This design was run with modified .lib files in place of the original ASAP7 PDK's. Gate delays, capacitances and power were changed (see the excerpt below), so these are not the results of the original ASAP7. The PDK's .lef, .gds and wire RC files are unchanged.

`src/rtl/scan_mux.sv`:
```
// Registered N-to-1 channel multiplexer with direct-select and auto-scan modes.
// Out-of-range selects produce zero data; the scan index always stays below N.
module scan_mux #(
  parameter int N  = 16,
  parameter int W  = 1,
  localparam int SW = $clog2(N)
) (
  input  logic            clk,
  input  logic            rst_n,
  input  logic [N*W-1:0]  A,
  input  logic [SW-1:0]   S,
  input  logic            mode,
  input  logic            en,
  input  logic            load,
  output logic [W-1:0]    y,
  output logic [SW-1:0]   ch,
  output logic            valid,
  output logic            wrap
);

  typedef enum logic [1:0] {
    IDLE   = 2'd0,
    DIRECT = 2'd1,
    SCAN   = 2'd2
  } state_t;

  localparam logic [SW:0]   N_EXT = (SW+1)'(N);
  localparam logic [SW-1:0] LAST  = SW'(N - 1);

  state_t        state, state_d;
  logic [SW-1:0] idx, idx_d;
  logic [W-1:0]  y_d;
  logic [SW-1:0] ch_d;
  logic          valid_d, wrap_d;

  logic          s_oob;
  logic [W-1:0]  a_s, a_idx;

  // Constant-false when N is a power of two; S can then never exceed N-1.
  assign s_oob = ({1'b0, S} >= N_EXT);

  // Loop muxes instead of variable part-selects so an out-of-range S yields zero.
  always_comb begin
    a_s   = '0;
    a_idx = '0;
    for (int k = 0; k < N; k++) begin
      if (S == SW'(k))   a_s   = A[k*W +: W];
      if (idx == SW'(k)) a_idx = A[k*W +: W];
    end
  end

  // NOTE: every output of this block gets a default first, so no path leaves a
  // variable unassigned and no latch is inferred.
  always_comb begin
    state_d = state;
    idx_d   = idx;
    y_d     = y;
    ch_d    = ch;
    valid_d = 1'b0;
    wrap_d  = 1'b0;

    if (load) idx_d = s_oob ? '0 : S;

    if (en) begin
      state_d = mode ? SCAN : DIRECT;
      if (!mode || load) begin
        ch_d    = S;
        y_d     = s_oob ? '0 : a_s;
        valid_d = !s_oob;
        if (mode && !s_oob) begin
          wrap_d = (S == LAST);
          idx_d  = (S == LAST) ? '0 : S + 1'b1;
        end
      end else begin
        ch_d    = idx;
        y_d     = a_idx;
        valid_d = 1'b1;
        wrap_d  = (idx == LAST);
        idx_d   = (idx == LAST) ? '0 : idx + 1'b1;
      end
    end
  end

  // NOTE: sequential state uses non-blocking assignments so every register
  // samples the pre-edge values regardless of statement order.
  always_ff @(posedge clk or negedge rst_n) begin
    if (!rst_n) begin
      state <= IDLE;
      idx   <= '0;
      y     <= '0;
      ch    <= '0;
      valid <= 1'b0;
      wrap  <= 1'b0;
    end else begin
      state <= state_d;
      idx   <= idx_d;
      y     <= y_d;
      ch    <= ch_d;
      valid <= valid_d;
      wrap  <= wrap_d;
    end
  end

endmodule
```
`config.mk`:
```
export PLATFORM = asap7
export DESIGN_NAME = scan_mux
export DESIGN_NICKNAME = d
export VERILOG_FILES = /design/src/rtl/scan_mux.sv
export SDC_FILE = /design/constraint.sdc
export NUM_CORES = 1
export LEC_CHECK = 0
export ABC_AREA = 1
export BC_NLDM_LIB_FILES = /design/modified/asap7sc7p5t_AO_RVT_FF_nldm_211120.lib /design/modified/asap7sc7p5t_INVBUF_RVT_FF_nldm_220122.lib /design/modified/asap7sc7p5t_OA_RVT_FF_nldm_211120.lib /design/modified/asap7sc7p5t_SIMPLE_RVT_FF_nldm_211120.lib /design/modified/asap7sc7p5t_SEQ_RVT_FF_nldm_220123.lib
export BUFFER_PORTS_ARGS = -buffer_cell BUFx2_ASAP7_75t_R
export CAP_MARGIN = 20
export CORE_ASPECT_RATIO = 1.2
export CORE_UTILIZATION = 55
export CORNER = BC
export DETAILED_ROUTE_END_ITERATION = 12
export PLACE_DENSITY = 0.93
export SLEW_MARGIN = 10
export SYNTH_ARGS = -nofsm -noshare
export SYNTH_HDL_FRONTEND = slang
export SYNTH_SLANG_ARGS = --single-unit
export TNS_END_PERCENT = 100
```
`constraint.sdc`:
```
# times in ps, capacitances in fF
create_clock -name clk -period 190 [get_ports clk]
set_clock_uncertainty 5 [all_clocks]
set_input_delay 57 -clock clk [delete_from_list [all_inputs] [get_ports clk]]
set_output_delay 57 -clock clk [all_outputs]
set_load 2 [all_outputs]
```
`asap7_excerpts/config.mk`:
```
# Some lines of asap7/config.mk
# The design's config.mk overrides what is set with ?=.
export DONT_USE_CELLS          = *x1p*_ASAP7* *xp*_ASAP7*
export DONT_USE_CELLS          += SDF* ICG*
export IO_PLACER_H             ?= M4
export IO_PLACER_V             ?= M5
export PLACE_DENSITY ?= 0.60
export MIN_ROUTING_LAYER       ?= M2
export MIN_CLK_ROUTING_LAYER   ?= M4
export MAX_ROUTING_LAYER       ?= M7
```
`asap7_excerpts/tech.lef`:
```
# Some lines of asap7/lef/asap7_tech_1x_201209.lef
LAYER M2
  TYPE ROUTING ;
  DIRECTION HORIZONTAL ;
  WIDTH 0.018 ;
  PITCH 0.045 0.036 ;
END M2
LAYER M3
  TYPE ROUTING ;
  DIRECTION VERTICAL ;
  PITCH 0.036 ;
  WIDTH 0.018 ;
END M3
LAYER M4
  TYPE ROUTING ;
  DIRECTION HORIZONTAL ;
  PITCH 0.048 ;
  WIDTH 0.024 ;
END M4
LAYER M5
  TYPE ROUTING ;
  DIRECTION VERTICAL ;
  PITCH 0.048 ;
  WIDTH 0.024 ;
END M5
LAYER M6
  TYPE ROUTING ;
  DIRECTION HORIZONTAL ;
  PITCH 0.064 ;
  WIDTH 0.032 ;
END M6
LAYER M7
  TYPE ROUTING ;
  DIRECTION VERTICAL ;
  PITCH 0.064 ;
  WIDTH 0.032 ;
  TYPE ROUTING ;
  DIRECTION VERTICAL ;
END M7
# Some lines of asap7/lef/asap7sc7p5t_28_R_1x_220121a.lef
SITE asap7sc7p5t
  CLASS CORE ;
  SIZE 0.054 BY 0.270 ;
END asap7sc7p5t
```
`asap7_excerpts/setRC.tcl`:
```
# Some lines of asap7/setRC.tcl
# Resistance in kohm and capacitance in fF, per um of wire. Final timing uses extracted values instead.
set_layer_rc -layer M2 -resistance 4.62311E-02 -capacitance 1.84542E-01
set_layer_rc -layer M3 -resistance 3.63251E-02 -capacitance 1.53955E-01
set_layer_rc -layer M4 -resistance 2.03083E-02 -capacitance 1.89434E-01
set_layer_rc -layer M5 -resistance 1.93005E-02 -capacitance 1.71593E-01
set_layer_rc -layer M6 -resistance 1.18619E-02 -capacitance 1.76146E-01
set_layer_rc -layer M7 -resistance 1.25311E-02 -capacitance 1.47030E-01
set_wire_rc -signal -resistance 3.23151E-02 -capacitance 1.73323E-01
set_wire_rc -clock -resistance 5.13971E-02 -capacitance 1.44549E-01
```
`asap7_excerpts/modified/cells.lib`:
```
/* modified .lib: these are not the original PDK's values */
/* An excerpt, not the whole library; the values are the modified ones that the flow read. It holds,
   for a selection of cell families, the type with the most instances after synthesis (run 1). It
   also covers part of the worst setup path after layout (run 1). Some of that path's arcs have
   their delay table, with only the index points near the path's slews and loads. Further tables are
   examples, with their first few index points only. All files have the units and conditions of the
   first. Everything else is left out. */
/* /design/modified/asap7sc7p5t_AO_RVT_FF_nldm_211120.lib (modified) */
library (asap7sc7p5t_AO_RVT_FF_nldm_211120) {
  delay_model : table_lookup;
  capacitive_load_unit (1,ff);
  leakage_power_unit : "1pW";
  time_unit : "1ps";
  voltage_unit : "1V";
  input_threshold_pct_fall : 50;
  input_threshold_pct_rise : 50;
  nom_voltage : 0.77;
  output_threshold_pct_fall : 50;
  output_threshold_pct_rise : 50;
  slew_lower_threshold_pct_fall : 10;
  slew_lower_threshold_pct_rise : 10;
  slew_upper_threshold_pct_fall : 90;
  slew_upper_threshold_pct_rise : 90;
  lu_table_template (delay_template_7x7_x1) {
    variable_1 : input_net_transition;
    variable_2 : total_output_net_capacitance;
  }
  power_lut_template (power_template_7x7_x1) {
    variable_1 : input_transition_time;
    variable_2 : total_output_net_capacitance;
  }
  cell (AO21x1_ASAP7_75t_R) {
    area : 0.08748;
    leakage_power () {
      value : 88.5763;
    }
    pin (Y) {
      direction : output;
      function : "(A1 * A2) + (B)";
      internal_power () {
        related_pin : "B";
        when : "(!A1 * !A2)";
        rise_power (power_template_7x7_x1) {
          index_1 ("5, 10");
          index_2 ("0.72, 1.44");
          values ( \
            "0.0697553, 0.0730369", \
            "0.0664059, 0.0691062" \
          );
        }
      }
    }
    pin (A1) {
      direction : input;
      capacitance : 0.868011;
    }
    pin (A2) {
      direction : input;
      capacitance : 0.887842;
    }
    pin (B) {
      direction : input;
      capacitance : 0.888248;
    }
  }
  cell (AOI21x1_ASAP7_75t_R) {
    area : 0.11664;
    pin (Y) {
      direction : output;
      function : "(!A1 * !B) + (!A2 * !B)";
      timing () {
        related_pin : "A2";
        timing_sense : negative_unate;
        timing_type : combinational;
        cell_fall (delay_template_7x7_x1) {
          index_1 ("10, 20");
          index_2 ("0.72, 1.44, 2.88");
          values ( \
            "5.33543, 6.55466, 8.81866", \
            "6.35789, 7.73611, 10.2471" \
          );
        }
      }
    }
    pin (A1) {
      direction : input;
      capacitance : 1.73571;
    }
    pin (A2) {
      direction : input;
      capacitance : 1.52568;
    }
    pin (B) {
      direction : input;
      capacitance : 1.73827;
    }
  }
}
/* /design/modified/asap7sc7p5t_INVBUF_RVT_FF_nldm_220122.lib (modified) */
library (asap7sc7p5t_INVBUF_RVT_FF_nldm_211120) {
  lu_table_template (delay_template_7x7_x1) {
    variable_1 : input_net_transition;
    variable_2 : total_output_net_capacitance;
  }
  cell (BUFx3_ASAP7_75t_R) {
    area : 0.08748;
    leakage_power () {
      value : 212.658;
    }
    pin (Y) {
      direction : output;
      function : "A";
      timing () {
        related_pin : "A";
        timing_sense : positive_unate;
        timing_type : combinational;
        cell_rise (delay_template_7x7_x1) {
          index_1 ("5, 10, 20");
          index_2 ("1.44, 2.88, 5.76");
          values ( \
            "11.1351, 12.7399, 15.5218", \
            "12.6027, 14.1865, 16.9578", \
            "15.1925, 16.7952, 19.5786" \
          );
        }
      }
    }
    pin (A) {
      direction : input;
      capacitance : 0.721254;
    }
  }
  cell (INVx1_ASAP7_75t_R) {
    area : 0.04374;
    leakage_power () {
      value : 58.0568;
    }
    pin (Y) {
      direction : output;
      function : "!A";
    }
    pin (A) {
      direction : input;
      capacitance : 0.950365;
    }
  }
  cell (INVx2_ASAP7_75t_R) {
    area : 0.05832;
    pin (Y) {
      direction : output;
      function : "!A";
      timing () {
        related_pin : "A";
        timing_sense : negative_unate;
        timing_type : combinational;
        cell_rise (delay_template_7x7_x1) {
          index_1 ("40, 80, 160");
          index_2 ("5.76, 11.52");
          values ( \
            "25.1805, 36.1086", \
            "33.8354, 48.6204", \
            "45.9177, 65.9073" \
          );
        }
      }
    }
    pin (A) {
      direction : input;
      capacitance : 1.83543;
    }
  }
}
/* /design/modified/asap7sc7p5t_OA_RVT_FF_nldm_211120.lib (modified) */
library (asap7sc7p5t_OA_RVT_FF_nldm_211120) {
  lu_table_template (delay_template_7x7_x1) {
    variable_1 : input_net_transition;
    variable_2 : total_output_net_capacitance;
  }
  power_lut_template (power_template_7x7_x1) {
    variable_1 : input_transition_time;
    variable_2 : total_output_net_capacitance;
  }
  cell (OA21x2_ASAP7_75t_R) {
    area : 0.10206;
    leakage_power () {
      value : 134.968;
    }
    pin (Y) {
      direction : output;
      function : "(A1 * B) + (A2 * B)";
      timing () {
        related_pin : "A1";
        timing_sense : positive_unate;
        timing_type : combinational;
        cell_rise (delay_template_7x7_x1) {
          index_1 ("5, 10, 20");
          index_2 ("1.44, 2.88, 5.76");
          values ( \
            "18.3049, 21.2666, 26.3398", \
            "20.0153, 22.9777, 28.0469", \
            "23.2947, 26.2266, 31.2854" \
          );
        }
      }
      internal_power () {
        related_pin : "B";
        when : "(!A1 * A2)";
        rise_power (power_template_7x7_x1) {
          index_1 ("5, 10");
          index_2 ("1.44, 2.88, 5.76");
          values ( \
            "0.134871, 0.141113, 0.148068", \
            "0.131206, 0.137033, 0.144358" \
          );
        }
      }
    }
    pin (A1) {
      direction : input;
      capacitance : 0.884251;
    }
    pin (A2) {
      direction : input;
      capacitance : 0.927341;
    }
    pin (B) {
      direction : input;
      capacitance : 0.909939;
    }
  }
}
/* /design/modified/asap7sc7p5t_SIMPLE_RVT_FF_nldm_211120.lib (modified) */
library (asap7sc7p5t_SIMPLE_RVT_FF_nldm_250407) {
  lu_table_template (delay_template_7x7) {
    variable_1 : input_net_transition;
    variable_2 : total_output_net_capacitance;
  }
  cell (AND2x2_ASAP7_75t_R) {
    area : 0.08748;
    pin (Y) {
      direction : output;
      function : "(A * B)";
      timing () {
        related_pin : "A";
        timing_sense : positive_unate;
        timing_type : combinational;
        cell_fall (delay_template_7x7) {
          index_1 ("5, 10, 20");
          index_2 ("1.44, 2.88");
          values ( \
            "12.1269, 13.977", \
            "13.5216, 15.3718", \
            "16.2489, 18.0999" \
          );
        }
      }
    }
    pin (A) {
      direction : input;
      capacitance : 0.689943;
    }
    pin (B) {
      direction : input;
      capacitance : 0.703953;
    }
  }
  cell (AND3x1_ASAP7_75t_R) {
    area : 0.08748;
    cell_leakage_power : 87.0511;
    leakage_power () {
      value : 87.0511;
    }
    pin (Y) {
      direction : output;
      function : "(A * B * C)";
    }
    pin (A) {
      direction : input;
      capacitance : 0.797053;
    }
    pin (B) {
      direction : input;
      capacitance : 0.747185;
    }
    pin (C) {
      direction : input;
      capacitance : 0.787409;
    }
  }
  cell (NAND2x1_ASAP7_75t_R) {
    area : 0.08748;
    cell_leakage_power : 157.729;
    leakage_power () {
      value : 157.729;
    }
    pin (Y) {
      direction : output;
      function : "(!A) + (!B)";
      timing () {
        related_pin : "B";
        timing_sense : negative_unate;
        timing_type : combinational;
        cell_rise (delay_template_7x7) {
          index_1 ("5, 10, 20, 40");
          index_2 ("0.72, 1.44, 2.88");
          values ( \
            "5.48206, 7.31464, 10.8039", \
            "6.86741, 8.72642, 12.2234", \
            "8.84066, 11.2992, 15.193", \
            "11.7301, 14.9512, 20.063" \
          );
        }
      }
    }
    pin (A) {
      direction : input;
      capacitance : 1.06819;
    }
    pin (B) {
      direction : input;
      capacitance : 1.06974;
    }
  }
  cell (NOR2x1_ASAP7_75t_R) {
    area : 0.08748;
    cell_leakage_power : 76.149;
    leakage_power () {
      value : 76.149;
    }
    pin (Y) {
      direction : output;
      function : "(!A * !B)";
      timing () {
        related_pin : "A";
        timing_sense : negative_unate;
        timing_type : combinational;
        cell_rise (delay_template_7x7) {
          index_1 ("5, 10");
          index_2 ("0.72, 1.44, 2.88");
          values ( \
            "6.38392, 8.16131, 11.6376", \
            "7.53061, 9.36473, 12.8585" \
          );
        }
      }
    }
    pin (A) {
      direction : input;
      capacitance : 1.49253;
    }
    pin (B) {
      direction : input;
      capacitance : 1.51274;
    }
  }
  cell (OR2x4_ASAP7_75t_R) {
    area : 0.11664;
    cell_leakage_power : 186.382;
    leakage_power () {
      value : 186.382;
    }
    pin (Y) {
      direction : output;
      function : "(A) + (B)";
      timing () {
        related_pin : "A";
        timing_sense : positive_unate;
        timing_type : combinational;
        cell_rise (delay_template_7x7) {
          index_1 ("5, 10");
          index_2 ("2.88, 5.76");
          values ( \
            "23.8762, 27.2102", \
            "25.8392, 29.1765" \
          );
        }
      }
    }
    pin (A) {
      direction : input;
      capacitance : 0.762111;
    }
    pin (B) {
      direction : input;
      capacitance : 0.760658;
    }
  }
  cell (TIEHIx1_ASAP7_75t_R) {
    area : 0.04374;
    cell_leakage_power : 1.44429;
    leakage_power () {
      value : 1.44429;
    }
    pin (H) {
      direction : output;
      function : "1";
    }
  }
  cell (XNOR2x2_ASAP7_75t_R) {
    area : 0.16038;
    cell_leakage_power : 183.694;
    leakage_power () {
      value : 183.694;
    }
    pin (Y) {
      direction : output;
      function : "(A * B) + (!A * !B)";
      timing () {
        related_pin : "A";
        timing_sense : non_unate;
        timing_type : combinational;
        cell_rise (delay_template_7x7) {
          index_1 ("5, 10");
          index_2 ("1.44, 2.88, 5.76");
          values ( \
            "24.675, 27.3732, 32.2175", \
            "26.0499, 28.7546, 33.5939" \
          );
        }
      }
    }
    pin (A) {
      direction : input;
      capacitance : 1.32033;
    }
    pin (B) {
      direction : input;
      capacitance : 1.23749;
    }
  }
}
/* /design/modified/asap7sc7p5t_SEQ_RVT_FF_nldm_220123.lib (modified) */
library (asap7sc7p5t_SEQ_RVT_FF_nldm_220123) {
  lu_table_template (delay_template_7x7) {
    variable_1 : input_net_transition;
    variable_2 : total_output_net_capacitance;
  }
  power_lut_template (passive_power_template_7x1) {
    variable_1 : input_transition_time;
  }
  cell (DFFASRHQNx1_ASAP7_75t_R) {
    area : 0.37908;
    leakage_power () {
      value : 419.476;
    }
    pin (QN) {
      direction : output;
      function : "IQN";
      timing () {
        related_pin : "CLK";
        timing_sense : non_unate;
        timing_type : rising_edge;
        cell_fall (delay_template_7x7) {
          index_1 ("10, 20");
          index_2 ("2.88, 5.76, 11.52");
          values ( \
            "47.8116, 57.3457, 72.7255", \
            "50.5881, 60.1227, 75.4999" \
          );
        }
      }
    }
    pin (CLK) {
      direction : input;
      capacitance : 0.483026;
      internal_power () {
        when : "(!D * !RESETN * !SETN * !QN)";
        rise_power (passive_power_template_7x1) {
          index_1 ("5, 10, 20");
          values ( \
            "0.30105, 0.296694, 0.292475" \
          );
        }
      }
    }
    pin (D) {
      direction : input;
      capacitance : 0.598492;
    }
    pin (RESETN) {
      direction : input;
      capacitance : 0.770793;
    }
    pin (SETN) {
      direction : input;
      capacitance : 1.11788;
    }
    ff (IQN,IQNN) {
      clear : "!SETN";
      clocked_on : "CLK";
      next_state : "!D";
      preset : "!RESETN";
    }
  }
}
```
# results with the modified .lib
======== Use of the excerpt's cells after synthesis (run 1) ========
instances and area
  cell type                      count  area of all instances (um2)
  AO21x1                         18     1.575
  INVx1                          18     0.787
  AOI21x1                        13     1.516
  NAND2x1                        12     1.050
  DFFASRHQNx1                    11     4.170
  OA21x2                         11     1.123
  AND3x1                         9      0.787
  NOR2x1                         8      0.700
  AND2x2                         7      0.612
  INVx2                          5      0.292
  BUFx3                          3      0.262
  XNOR2x2                        1      0.160
  OR2x4                          1      0.117
  TIEHIx1                        1      0.044
  types not in the excerpt (16)  35     4.884
  all cells                      153    18.079

======== Slew, load and delay along the final worst setup path (run 1) ========
Extracted parasitics: loads include the wires, and delays are computed at the effective capacitance, not at the whole load.
launch
  kind .................................... register to register
  launch clock arrival .................... 27.9 ps
arc by arc
  cell type    arc      edge in and out  wire delay to the input (ps)  slew at the input (ps)  output load (fF)  arc delay (ps)  output arrival (ps)
  DFFASRHQNx1  CLK->QN  rise->fall       0.0                           13.4                    6.04              58.7            86.6
  INVx2        A->Y     fall->rise       0.6                           42.8                    9.09              31.4            118.5
  NAND3x1      A->Y     rise->fall       0.9                           45.3                    0.93              9.0             128.4
  AND2x2       A->Y     fall->fall       0.1                           13.3                    1.38              14.3            142.8
  NAND2x1      B->Y     fall->rise       0.2                           6.0                     1.63              8.0             151.0
  AOI21x1      A2->Y    rise->fall       0.1                           13.5                    1.26              6.6             157.7
  NAND2x1      B->Y     fall->rise       0.2                           11.9                    1.26              8.7             166.5
  AO21x1       A2->Y    rise->rise       0.2                           11.6                    1.03              11.6            178.3
  AO21x1       A2->Y    rise->rise       0.1                           7.3                     0.73              10.0            188.4
at the end point
  arrival ................................. 188.5 ps
  required time ........................... 201.2 ps
  slack ................................... 12.8 ps

# results with the modified .lib
==> summary.md, run 1 <==
| Metric | Value |
|---|---|
| Run status | `finished clean` |
| Total die area | `around 60 µm²` |
| M4 routed WL | `about 39 µm` |
| Die boundary height | `approximately 8.3 µm` |
| Pins Over Slew Limit | `0` |
| Post-Syn Instances | `roughly 150` |
| Final critical-path required period | `about 180 ps` |
| Post-CTS setup repair buffer count | `0` |
| Flop-to-flop setup slack | `roughly 13 ps` |
| Slew @ Worst Pin | `~46 ps` |
| Data arrival, critical path | `188 ps` |
| Depth of the worst register-to-register path | `8` |
| Required time of the critical path | `roughly 200 ps` |
| Clock transition at the registers of the reported paths | `approximately 13 ps` |
| Series of cell instances along the critical path | `INVx2 > NAND3x1 > AND2x2 > NAND2x1 > AOI21x1 > NAND2x1 > AO21x1 > AO21x1` |
| Capturing point of the worst reg2reg path | `y$_DFFE_PN0P_` |
| Count of clock tree sinks | `11` |
| Static leakage | `~20 nW` |
| Critical path endpoint category | `flop` |
| Die outline width | `~7.2 µm` |
| Final cycle utilization of the critical path | `93.3%` |
| Worst-Skew Late Latency | `~28 ps` |
| Remaining antenna violation count | `0` |
| Post-synthesis area per instance | `around 0.12 µm²` |
| Initial DRC count | `9` |
| Yosys warning total | `1` |
| Routed length on M3 | `~220 µm` |
| Share of async-settable or async-resettable flops after synthesis | `100%` |
| Count of port buffers added during placement | `31` |
| Hold Vio Cnt, Final | `0` |
| Synth area leader | `DFFASRHQNx1_ASAP7_75t_R` |
| Num rows | `22` |
| Top cells by area, synth | `DFFASRHQNx1_ASAP7_75t_R (23%), NAND3x1_ASAP7_75t_R (9.8%), AO21x1_ASAP7_75t_R (8.7%)` |
| Ys flop type | `DFFASRHQNx1_ASAP7_75t_R` |
| Reg2reg start | `idx[0]$_DFF_PN0_` |
| Antenna cell count | `0` |
| Remaining routing DRC violations | `0` |
| Quantity of hold-fixing buffers added after cts | `0` |
| Length of routed wiring on M2 | `between 100 and 150 µm` |
| CP max FO | `6` |
| Commonest cells after routing, fill and taps aside | `BUFx2_ASAP7_75t_R (35), INVx1_ASAP7_75t_R (18), AO21x1_ASAP7_75t_R (18)` |
| Worst Hold Margin | `between 20 and 25 ps` |
| Family of cells with the greatest summed delay on the critical path | `flip-flops` |
| Type of origin of the critical path | `flop` |
| Clock Path Buffers | `2` |
| Via count of the first global-routing pass | `~1,500` |
| # resized after CTS | `0` |
| Cell Count Post-Placement | `around 240` |
| Unrepaired setup endpoints after global routing | `false` |
| Number of buffers created by CTS | `3` |
| Number of H-tree levels | `1` |
| Vias per Instance | `5.94` |
| Total routed wirelength | `about 390 µm` |
| Number of top-level pins | `32` |
| Largest net degree at the start of global routing | `13` |
| Fraction of power consumed by the clock network | `roughly 16%` |
| Fraction of synthesized cell area taken by the top area cell type | `a little under a quarter` |
| Worst Setup Path Type | `flop to flop` |
| Detailed-route wire length per cell | `~1.5 µm` |
| Share of power burned in combinational logic | `around 57%` |
| GRT Residual Overflow | `0` |
| Via count | `around 1,500` |
| DP Wirelength | `352 µm` |
| Switching power | `about 0.00015 W` |
| Largest stage delay, worst path | `~60 ps` |
| Master cell of the clock root buffer | `BUFx2_ASAP7_75t_R` |
| Synth Cell Area | `~18 µm²` |
| Worst-case vdd ir drop | `6970 µV` |
| Max-slew headroom at the worst pin | `a little under nine tenths` |
| Number of endpoints failing setup at the final stage | `0` |
| Total Neg Setup Slack | `0 ps` |
| Sw frac | `between 40% and 50%` |
| PnR Total Power | `roughly 0.00032 W` |
| First-pass GRT wire length | `653 µm` |
| Fin cells | `about 250` |
| Sum of buffers and inverters on the critical path | `1` |
| Register bit total from synthesis | `11` |
| Global-route total usage across every layer | `8.67%` |
| Fraction of layout cells with a size suffix above 1 | `41.5%` |
| Reg power frac | `about 27%` |
| Weighted congestion at the end of routability-driven global placement | `~0.52` |
| Number of library cell types mapped by synthesis | `30` |
| Clock tree from TritonCTS | `built` |
| Total internal power | `0.000164 W` |
| Detailed-routing iteration count for the pre-antenna-repair pass | `2` |
| Hold WC Path Type | `primary input to async pin` |
| Commonest non-fill, non-tap cell in the layout | `BUFx2_ASAP7_75t_R` |
| Max Cap Violations | `0` |
| Slowest cell on the critical path | `DFFASRHQNx1_ASAP7_75t_R` |
| Effective utilization at floorplan | `between 50% and 60%` |
| P per Cell Area | `between 10,000 and 15,000 nW/µm²` |
| Number of nets in the final layout | `231` |
| Floorplan Core Area | `between 30 and 40 µm²` |
| Highest achievable clock rate | `~5.6 GHz` |
| Area growth from synthesis to layout | `26.3%` |
| Seq/Total Area, Yosys | `23.1%` |
-- logic make-up (layout without fill, tap and decap cells) --
logic type / Yosys count / count (layout) / synth area share, %
buf+inv: 36 / 78 / 14.0
xor+xnor: 2 / 2 / 1.77
flops: 11 / 11 / 23.1
simple gates: 52 / 52 / 30.7
compound gates: 51 / 51 / 30.2
other cells: 1 / 11 / 0.242
-- sequential cells by signal, indices dropped and copies added, names as in the netlist --
register,flops
wrap,1
ch,4
valid,1
y,1
idx,4
-- per-stage QoR --
step	utilization [%]	worst slack, ps	instance area (µm²)
6_report	74.1	12.8	22.8
3_5_place_dp	72.7	-1.08	22.4
3_3_place_gp	72.7	1.11	22.4
4_1_cts	73.7	1.58	22.7
2_1_floorplan	-	5.79	18.5
5_1_grt	74.1	10.3	22.8
-- per-layer routing --
metal | up-vias | track usage, % | share of wire (%)
M6 | 0 | 0 | 0
M1 | 594 | - | -
M7 | - | 0 | 0
M2 | 770 | 14.4 | 28
M5 | 0 | 3.37 | 3.9
M4 | 16 | 2.35 | 10
M3 | 100 | 21.2 | 58
-- worst max-delay path by stage --
| stage | startpoint | end | slack, ps | cells after the start |
|---|---|---|---|---|
| final | idx[0]$_DFF_PN0_ | y$_DFFE_PN0P_ | 13 | 8 |
| after global routing | idx[0]$_DFF_PN0_ | y$_DFFE_PN0P_ | 10 | 7 |
| after CTS | idx[1]$_DFF_PN0_ | idx[3]$_DFF_PN0_ | 2 | 6 |
| after detailed placement | load | idx[3]$_DFF_PN0_ | -1 | 8 |
| after global placement | load | idx[3]$_DFF_PN0_ | 1 | 8 |
| after floorplan | load | idx[3]$_DFF_PN0_ | 6 | 8 |
-- power by group through the flow --
stage | clock, W | sequential, W | combinational [W]
3_3_place_gp | 0 | 0.0000897 | 0.000171
3_5_place_dp | 0 | 0.0000899 | 0.000175
2_1_floorplan | 0 | 0.0000827 | 0.000141
6_report | 0.0000520 | 0.0000853 | 0.000181
5_1_grt | 0.0000552 | 0.0000859 | 0.000188
4_1_cts | 0.0000526 | 0.0000885 | 0.000175
-- area by class of cell --
cell class | count | area, µm²
clock buffers | 4 | 0.292
fillers | 167 | 7.96
inverters | 26 | 1.41
multi-input cells | 105 | 11.3
flip-flops and latches | 11 | 4.17
well taps | 44 | 1.28
tie cells | 11 | 0.481
repair buffers | 48 | 3.86
-- Yosys cell counts (2+ instances only) --
cell	n
AND2x2_ASAP7_75t_R	7
AND2x4_ASAP7_75t_R	2
AND3x1_ASAP7_75t_R	9
AO21x1_ASAP7_75t_R	18
AO22x1_ASAP7_75t_R	4
AOI21x1_ASAP7_75t_R	13
AOI22x1_ASAP7_75t_R	3
BUFx2_ASAP7_75t_R	3
BUFx3_ASAP7_75t_R	3
BUFx4f_ASAP7_75t_R	2
DFFASRHQNx1_ASAP7_75t_R	11
INVx1_ASAP7_75t_R	18
INVx2_ASAP7_75t_R	5
NAND2x1_ASAP7_75t_R	12
NAND3x1_ASAP7_75t_R	11
NOR2x1_ASAP7_75t_R	8
OA21x2_ASAP7_75t_R	11
Power figures use the tool's default switching activity.
==> run 2: changes to the inputs <==
--- a/config.mk
+++ b/config.mk
@@ -10,10 +10,10 @@
 export BUFFER_PORTS_ARGS = -buffer_cell BUFx2_ASAP7_75t_R
 export CAP_MARGIN = 20
 export CORE_ASPECT_RATIO = 1.2
-export CORE_UTILIZATION = 55
+export CORE_UTILIZATION = 50
 export CORNER = BC
 export DETAILED_ROUTE_END_ITERATION = 12
-export PLACE_DENSITY = 0.93
+export PLACE_DENSITY = 0.89
 export SLEW_MARGIN = 10
 export SYNTH_ARGS = -nofsm -noshare
 export SYNTH_HDL_FRONTEND = slang
==> constraint.sdc (replaced) <==
# times in ps, capacitances in fF
create_clock -name clk -period 149 [get_ports clk]
set_clock_uncertainty 5 [all_clocks]
set_input_delay 44.7 -clock clk [delete_from_list [all_inputs] [get_ports clk]]
set_output_delay 44.7 -clock clk [all_outputs]
set_load 2 [all_outputs]
# results with the modified .lib
==> summary.md, run 2 (synthesized netlist as in run 1, its figures left out) <==
| Metric | Value |
|---|---|
| Run status | `complete, but fails checks` |
| Failing checks | `negative setup slack` |
| Total routed wirelength | `408 µm (+6.0%)` |
| Hold WC Path Type | `primary input to async pin` |
| Final cycle utilization of the critical path | `110% (+16 points)` |
| Global-route total usage across every layer | `8.14% (-0.53 points)` |
| Worst-Skew Late Latency | `28 ps (about the same)` |
| Fin cells | `284 (+14%)` |
| Initial DRC count | `6 (-3)` |
| Area growth from synthesis to layout | `45.2%` |
| Die boundary height | `8.59 µm (+3.7%)` |
| Unrepaired setup endpoints after global routing | `true` |
| Depth of the worst register-to-register path | `9 (+1)` |
| Vias per Instance | `5.73 (-3.6%)` |
| Hold Vio Cnt, Final | `0 (unchanged)` |
| Clock Path Buffers | `2 (unchanged)` |
| Effective utilization at floorplan | `51.2% (-7.6 points)` |
| First-pass GRT wire length | `697 µm (+6.7%)` |
| Count of clock tree sinks | `11 (unchanged)` |
| Fillers | `171 (+2.4%)` |
| Fraction of layout cells with a size suffix above 1 | `51.3% (+9.8 points)` |
| Count of port buffers added during placement | `31 (unchanged)` |
| Max Cap Violations | `0 (unchanged)` |
| Number of buffers created by CTS | `3 (unchanged)` |
| Detailed-route wire length per cell | `1.44 µm (-7.1%)` |
| Final critical-path required period | `164 ps (-13.7 ps)` |
| Highest achievable clock rate | `6.11 GHz (+8.4%)` |
| Critical Path Start | `idx[1]$_DFF_PN0_` |
| Total die area | `64.3 µm² (+7.4%)` |
| Number of H-tree levels | `1 (unchanged)` |
| Die outline width | `7.49 µm (+3.5%)` |
| Reg2reg start | `idx[1]$_DFF_PN0_` |
| Static leakage | `24.6 nW (+23%)` |
| Type of origin of the critical path | `flop` |
| Total Neg Setup Slack | `-53.9 ps (-53.9 ps)` |
| Number of top-level pins | `32 (unchanged)` |
| Via count of the first global-routing pass | `1,564 (+1.0%)` |
| Worst setup slack after placement | `-26.4 ps (-25.3 ps)` |
| Clock transition at the registers of the reported paths | `14 ps (about the same)` |
| CP max FO | `5 (-1)` |
| Clock tree from TritonCTS | `built` |
| Num rows | `24 (+9.1%)` |
| Top Registers | `ch: 4 flops, idx: 4 flops` |
| Required time of the critical path | `160 ps (-41 ps)` |
| Remaining antenna violation count | `0 (unchanged)` |
| Post-layout worst setup margin | `-14.6 ps (-27.3 ps)` |
| Pins Over Slew Limit | `0 (unchanged)` |
| Series of cell instances along the critical path | `BUFx6f > NOR2x2 > BUFx6f > NAND2x2 > AND3x1 > AOI21x1 > NAND2x1 > AO21x1 > AO21x1` |
| Antenna cell count | `0 (unchanged)` |
| CP Capture Point | `y$_DFFE_PN0P_` |
| Worst Setup Path Type | `flop to flop` |
| Commonest cells after routing, fill and taps aside | `BUFx3_ASAP7_75t_R (47), BUFx2_ASAP7_75t_R (30), AO21x1_ASAP7_75t_R (18)` |
| Detailed-routing iteration count for the pre-antenna-repair pass | `2 (unchanged)` |
| Slew @ Worst Pin | `45.4 ps (-0.649 ps)` |
| Weighted congestion at the end of routability-driven global placement | `0.524 (-0.17%)` |
| Flop-to-flop setup slack | `-15 ps (-27 ps)` |
| Final core occ | `74.3% (+0.11 points)` |
| Floorplan Core Area | `35.3 µm² (+15%)` |
| DP Wirelength | `367 µm (+4.3%)` |
| Commonest non-fill, non-tap cell in the layout | `BUFx3_ASAP7_75t_R` |
| Worst-case vdd ir drop | `8470 µV (+21%)` |
| Number of endpoints failing setup at the final stage | `5 (+5)` |
| Largest stage delay, worst path | `43 ps (-16 ps)` |
| Capturing point of the worst reg2reg path | `y$_DFFE_PN0P_` |
| Largest net degree at the start of global routing | `12 (-1)` |
| Worst Hold Margin | `9.17 ps (-12.3 ps)` |
| Cell Count Post-Placement | `275 (+13%)` |
| GRT Residual Overflow | `0 (unchanged)` |
| P per Cell Area | `17,500 nW/µm² (+26%)` |
| Remaining routing DRC violations | `0 (unchanged)` |
| Data arrival, critical path | `175 ps (-14 ps)` |
| Via count | `1,627 (+9.9%)` |
| Slowest cell on the critical path | `DFFASRHQNx1_ASAP7_75t_R` |
| Critical path endpoint category | `flop` |
| Master cell of the clock root buffer | `BUFx2_ASAP7_75t_R` |
| Number of nets in the final layout | `262 (+13%)` |
| Max-slew headroom at the worst pin | `85.8% (+0.20 points)` |
## run 2: layout make-up
class                           instances  area [µm²]  share of cell area, %
Multi-Input combinational cell        105        11.5                   43.8
Timing Repair Buffer                   79        6.88                   26.2
Sequential cell                        11        4.17                   15.9
Inverter                               26        1.52                   5.78
Tap cell                               48        1.40                   5.33
Tie cell                               11       0.481                   1.83
Clock buffer                            4       0.292                   1.11
## run 2: critical path: cells and delay by family, from the launching register on
kind,cells,cell delay [ps]
buffers and inverters,2,32
DFF,1,43
and+or+nand+nor,4,42
AOI/OAI and AO/OA,3,27
## run 2: repair_timing
action / in CTS / in global routing
endpoints found under the setup margin: 7 / 10
cloned: 0 / 0
hold buffers: 0 / 0
resized for setup: 1 / 5
pin swaps: 3 / 0
setup buffers: 2 / 3
## run 2: layer usage
layer | global-route usage, % | vias to the layer above | share of wire (%) | wire [µm]
M3 | 18.7 | 90 | 56 | 227
M6 | 0 | 0 | 0 | 0
M5 | 3.75 | 0 | 5.9 | 24
M7 | 0 | - | 0 | 0
M2 | 15.0 | 858 | 31 | 127
M4 | 1.39 | 23 | 7.1 | 29
M1 | - | 656 | - | -
## run 2: power breakdown
group	switching [W]	internal, W
clock network	0.0000351	0.0000309
registers	0.00000861	0.0000958
logic	0.000168	0.000122
## run 2: worst min-delay path by stage
stage | from | endpoint | cells after the start
after detailed placement | ch[1]$_DFFE_PN0P_ | ch[1]$_DFFE_PN0P_ | 2
after global placement | ch[1]$_DFFE_PN0P_ | ch[1]$_DFFE_PN0P_ | 2
after global routing | rst_n | ch[3]$_DFFE_PN0P_ | 1
final | rst_n | ch[3]$_DFFE_PN0P_ | 1
after floorplan | rst_n | ch[0]$_DFFE_PN0P_ | 0
after CTS | rst_n | y$_DFFE_PN0P_ | 1
## run 2: metrics by stage
step / power [W] / instance area, µm²
2_1_floorplan: 0.000292 / 18.9
5_1_grt: 0.000475 / 26.2
3_5_place_dp: 0.000383 / 25.4
6_report: 0.000460 / 26.2
3_3_place_gp: 0.000380 / 25.4
4_1_cts: 0.000453 / 25.9
==> run 3: changes to the inputs <==
--- a/config.mk
+++ b/config.mk
@@ -12,8 +12,9 @@
 export CORE_ASPECT_RATIO = 1.2
 export CORE_UTILIZATION = 50
 export CORNER = BC
+export CTS_CLUSTER_SIZE = 14
 export DETAILED_ROUTE_END_ITERATION = 12
-export PLACE_DENSITY = 0.89
+export PLACE_DENSITY = 0.78
 export SLEW_MARGIN = 10
 export SYNTH_ARGS = -nofsm -noshare
 export SYNTH_HDL_FRONTEND = slang
# results with the modified .lib
==> summary.md, run 3 (synthesized netlist as in run 1, its figures left out) <==
| Metric | Value |
|---|---|
| Switching power | `0.000213 W (+0.63%)` |
| Slew @ Worst Pin | `42.5 ps (-2.86 ps)` |
| Antenna cell count | `0 (unchanged)` |
| Highest achievable clock rate | `6.03 GHz (-1.3%)` |
| GRT Residual Overflow | `0 (unchanged)` |
| Hold Vio Cnt, Final | `0 (unchanged)` |
| Worst-Skew Late Latency | `28 ps (about the same)` |
| Effective utilization at floorplan | `51.2% (unchanged)` |
| Reg power frac | `22.6% (about the same)` |
| Reg2reg start | `idx[1]$_DFF_PN0_` |
| Master cell of the clock root buffer | `BUFx2_ASAP7_75t_R` |
| Quantity of hold-fixing buffers added after cts | `0 (unchanged)` |
| Cell area after placement | `25.5 µm² (+0.34%)` |
| Number of buffers created by CTS | `3 (unchanged)` |
| Global-route total usage across every layer | `8.27% (+0.13 points)` |
| Remaining routing DRC violations | `0 (unchanged)` |
| Fraction of power consumed by the clock network | `14.4% (about the same)` |
| Largest stage delay, worst path | `43 ps (about the same)` |
| Die boundary height | `8.59 µm (unchanged)` |
| Max-slew headroom at the worst pin | `86.7% (+0.89 points)` |
| Worst-case vdd ir drop | `8030 µV (-5.2%)` |
| Remaining antenna violation count | `0 (unchanged)` |
| Number of H-tree levels | `1 (unchanged)` |
| Largest net degree at the start of global routing | `12 (unchanged)` |
| Worst Setup Path Type | `flop to flop` |
| Number of endpoints failing setup at the final stage | `5 (unchanged)` |
| Count of port buffers added during placement | `31 (unchanged)` |
| Via count of the first global-routing pass | `1,597 (+2.1%)` |
| Length of routed wiring on M2 | `127 µm (unchanged)` |
| Num rows | `24 (unchanged)` |
| Sw frac | `45.9% (about the same)` |
| Total internal power | `0.000251 W (+0.76%)` |
| DP Wirelength | `385 µm (+4.8%)` |
| Uppermost signal routing layer after detailed routing | `M5` |
| Post-route cell area | `26.3 µm² (+0.33%)` |
| Hold WC Path Type | `primary input to async pin` |
| Commonest cells after routing, fill and taps aside | `BUFx3_ASAP7_75t_R (48), BUFx2_ASAP7_75t_R (30), AO21x1_ASAP7_75t_R (18)` |
| Detailed-route wire length per cell | `1.48 µm (+2.8%)` |
| Total routed wirelength | `421 µm (+3.2%)` |
| Critical Path Start | `idx[1]$_DFF_PN0_` |
| First-pass GRT wire length | `693 µm (-0.57%)` |
| Fraction of layout cells with a size suffix above 1 | `51.5% (+0.21 points)` |
| Area growth from synthesis to layout | `45.6%` |
| Routed length on M3 | `243 µm (+7.0%)` |
| Top Registers | `ch: 4 flops, idx: 4 flops` |
| Commonest non-fill, non-tap cell in the layout | `BUFx3_ASAP7_75t_R` |
| Failing checks | `negative setup slack` |
| Data arrival, critical path | `176 ps (about the same)` |
| PnR Total Power | `0.000463 W (+0.70%)` |
| Detailed-routing iteration count for the pre-antenna-repair pass | `2 (unchanged)` |
| Final cycle utilization of the critical path | `111% (+1.5 points)` |
| M4 routed WL | `30 µm (+3.4%)` |
| Number of nets in the final layout | `263 (+0.38%)` |
| Total die area | `64.3 µm² (unchanged)` |
| Share of power burned in combinational logic | `63.0% (about the same)` |
| Static leakage | `24.7 nW (+0.43%)` |
| Post-layout worst setup margin | `-16.8 ps (-2.19 ps)` |
| Die outline width | `7.49 µm (unchanged)` |
| Clock Path Buffers | `2 (unchanged)` |
| Critical path endpoint category | `flop` |
| Number of top-level pins | `32 (unchanged)` |
| Pins Over Slew Limit | `0 (unchanged)` |
| CP max FO | `5 (unchanged)` |
| Series of cell instances along the critical path | `BUFx6f > NOR2x2 > BUFx6f > NAND2x2 > AND3x1 > AOI21x1 > NAND2x1 > AO21x1 > AO21x1` |
| P per Cell Area | `17,600 nW/µm² (+0.37%)` |
| Run status | `complete, but fails checks` |
| Vias per Instance | `5.49 (-4.1%)` |
| Floorplan Core Area | `35.3 µm² (unchanged)` |
| Max Cap Violations | `0 (unchanged)` |
| Required time of the critical path | `159 ps (-2 ps)` |
| Clock tree from TritonCTS | `built` |
| Final critical-path required period | `166 ps (+2.19 ps)` |
| Initial DRC count | `18 (+12)` |
| Weighted congestion at the end of routability-driven global placement | `0.513 (-1.9%)` |
| Clock transition at the registers of the reported paths | `14 ps (about the same)` |
| Count of clock tree sinks | `11 (unchanged)` |
| Via count | `1,565 (-3.8%)` |
| Slowest cell on the critical path | `DFFASRHQNx1_ASAP7_75t_R` |
| Unrepaired setup endpoints after global routing | `true` |
| Type of origin of the critical path | `flop` |
==> run 3: cell count changes in the layout (fill, tap and decap cells not counted) <==
cell               before  now
BUFx3_ASAP7_75t_R      47   48
==> run 3: layout make-up <==
| cell class | instances | area [µm²] |
|---|---|---|
| Sequential cell | 11 | 4.17 |
| Tie cell | 11 | 0.481 |
| Multi-Input combinational cell | 105 | 11.5 |
| Fill cell | 191 | 9.01 |
| Clock buffer | 4 | 0.292 |
| Timing Repair Buffer | 80 | 6.97 |
| Inverter | 26 | 1.52 |
| Tap cell | 48 | 1.40 |
==> run 3: per-layer routing <==
layer / vias to the layer above / GRT usage [%]
M4: 18 / 1.27
M7: - / 0
M1: 658 / -
M3: 82 / 19.7
M2: 807 / 14.7
M6: 0 / 0
M5: 0 / 3.56
==> run 3: through the flow <==
stage | utilization [%] | std cells | setup TNS [ps] | setup slack, ps | hold slack (ps)
after CTS | 73.6 | 282 | -59.0 | -14.7 | 9.50
final | 74.5 | 285 | -62.1 | -16.8 | 9.72
after global placement | 72.1 | 276 | -122 | -25.0 | 42.7
after floorplan | - | 163 | -54.1 | -22.9 | 23.0
after detailed placement | 72.1 | 276 | -136 | -26.7 | 43.0
after global routing | 74.5 | 285 | -89.4 | -20.7 | 9.65
==> run 3: timing repair <==
action                                  CTS  global route
endpoints found under the setup margin    7            10
resized for setup                         2             4
cloned                                    0             0
pin swaps                                 2             0
setup buffers                             2             3
==> run 3: final timing paths <==
kind | to | slack, ps | cells past startpoint
min in group clk | valid$_DFF_PN0_ | 35 | 2
min | ch[0]$_DFFE_PN0P_ | 10 | 1
max | y$_DFFE_PN0P_ | -17 | 9
min reg2reg | ch[2]$_DFFE_PN0P_ | 44 | 2
max in group asynchronous | wrap$_DFF_PN0_ | 119 | 1
max reg2reg | y$_DFFE_PN0P_ | -17 | 9
==> run 3: critical path: cells and delay by family, from the launching register on <==
kind | cells | cell delay [ps]
flip-flops | 1 | 43
AO/OA/AOI/OAI | 3 | 27
AND/OR/NAND/NOR | 4 | 42
buffers and inverters | 2 | 31
==> run 3: power by group through the flow <==
stage / clock network [W] / registers (W) / logic (W)
after CTS: 0.0000670 / 0.000105 / 0.000285
after global routing: 0.0000695 / 0.000106 / 0.000303
final: 0.0000666 / 0.000105 / 0.000292
after detailed placement: 0 / 0.000107 / 0.000279
after floorplan: 0 / 0.000106 / 0.000186
after global placement: 0 / 0.000107 / 0.000275
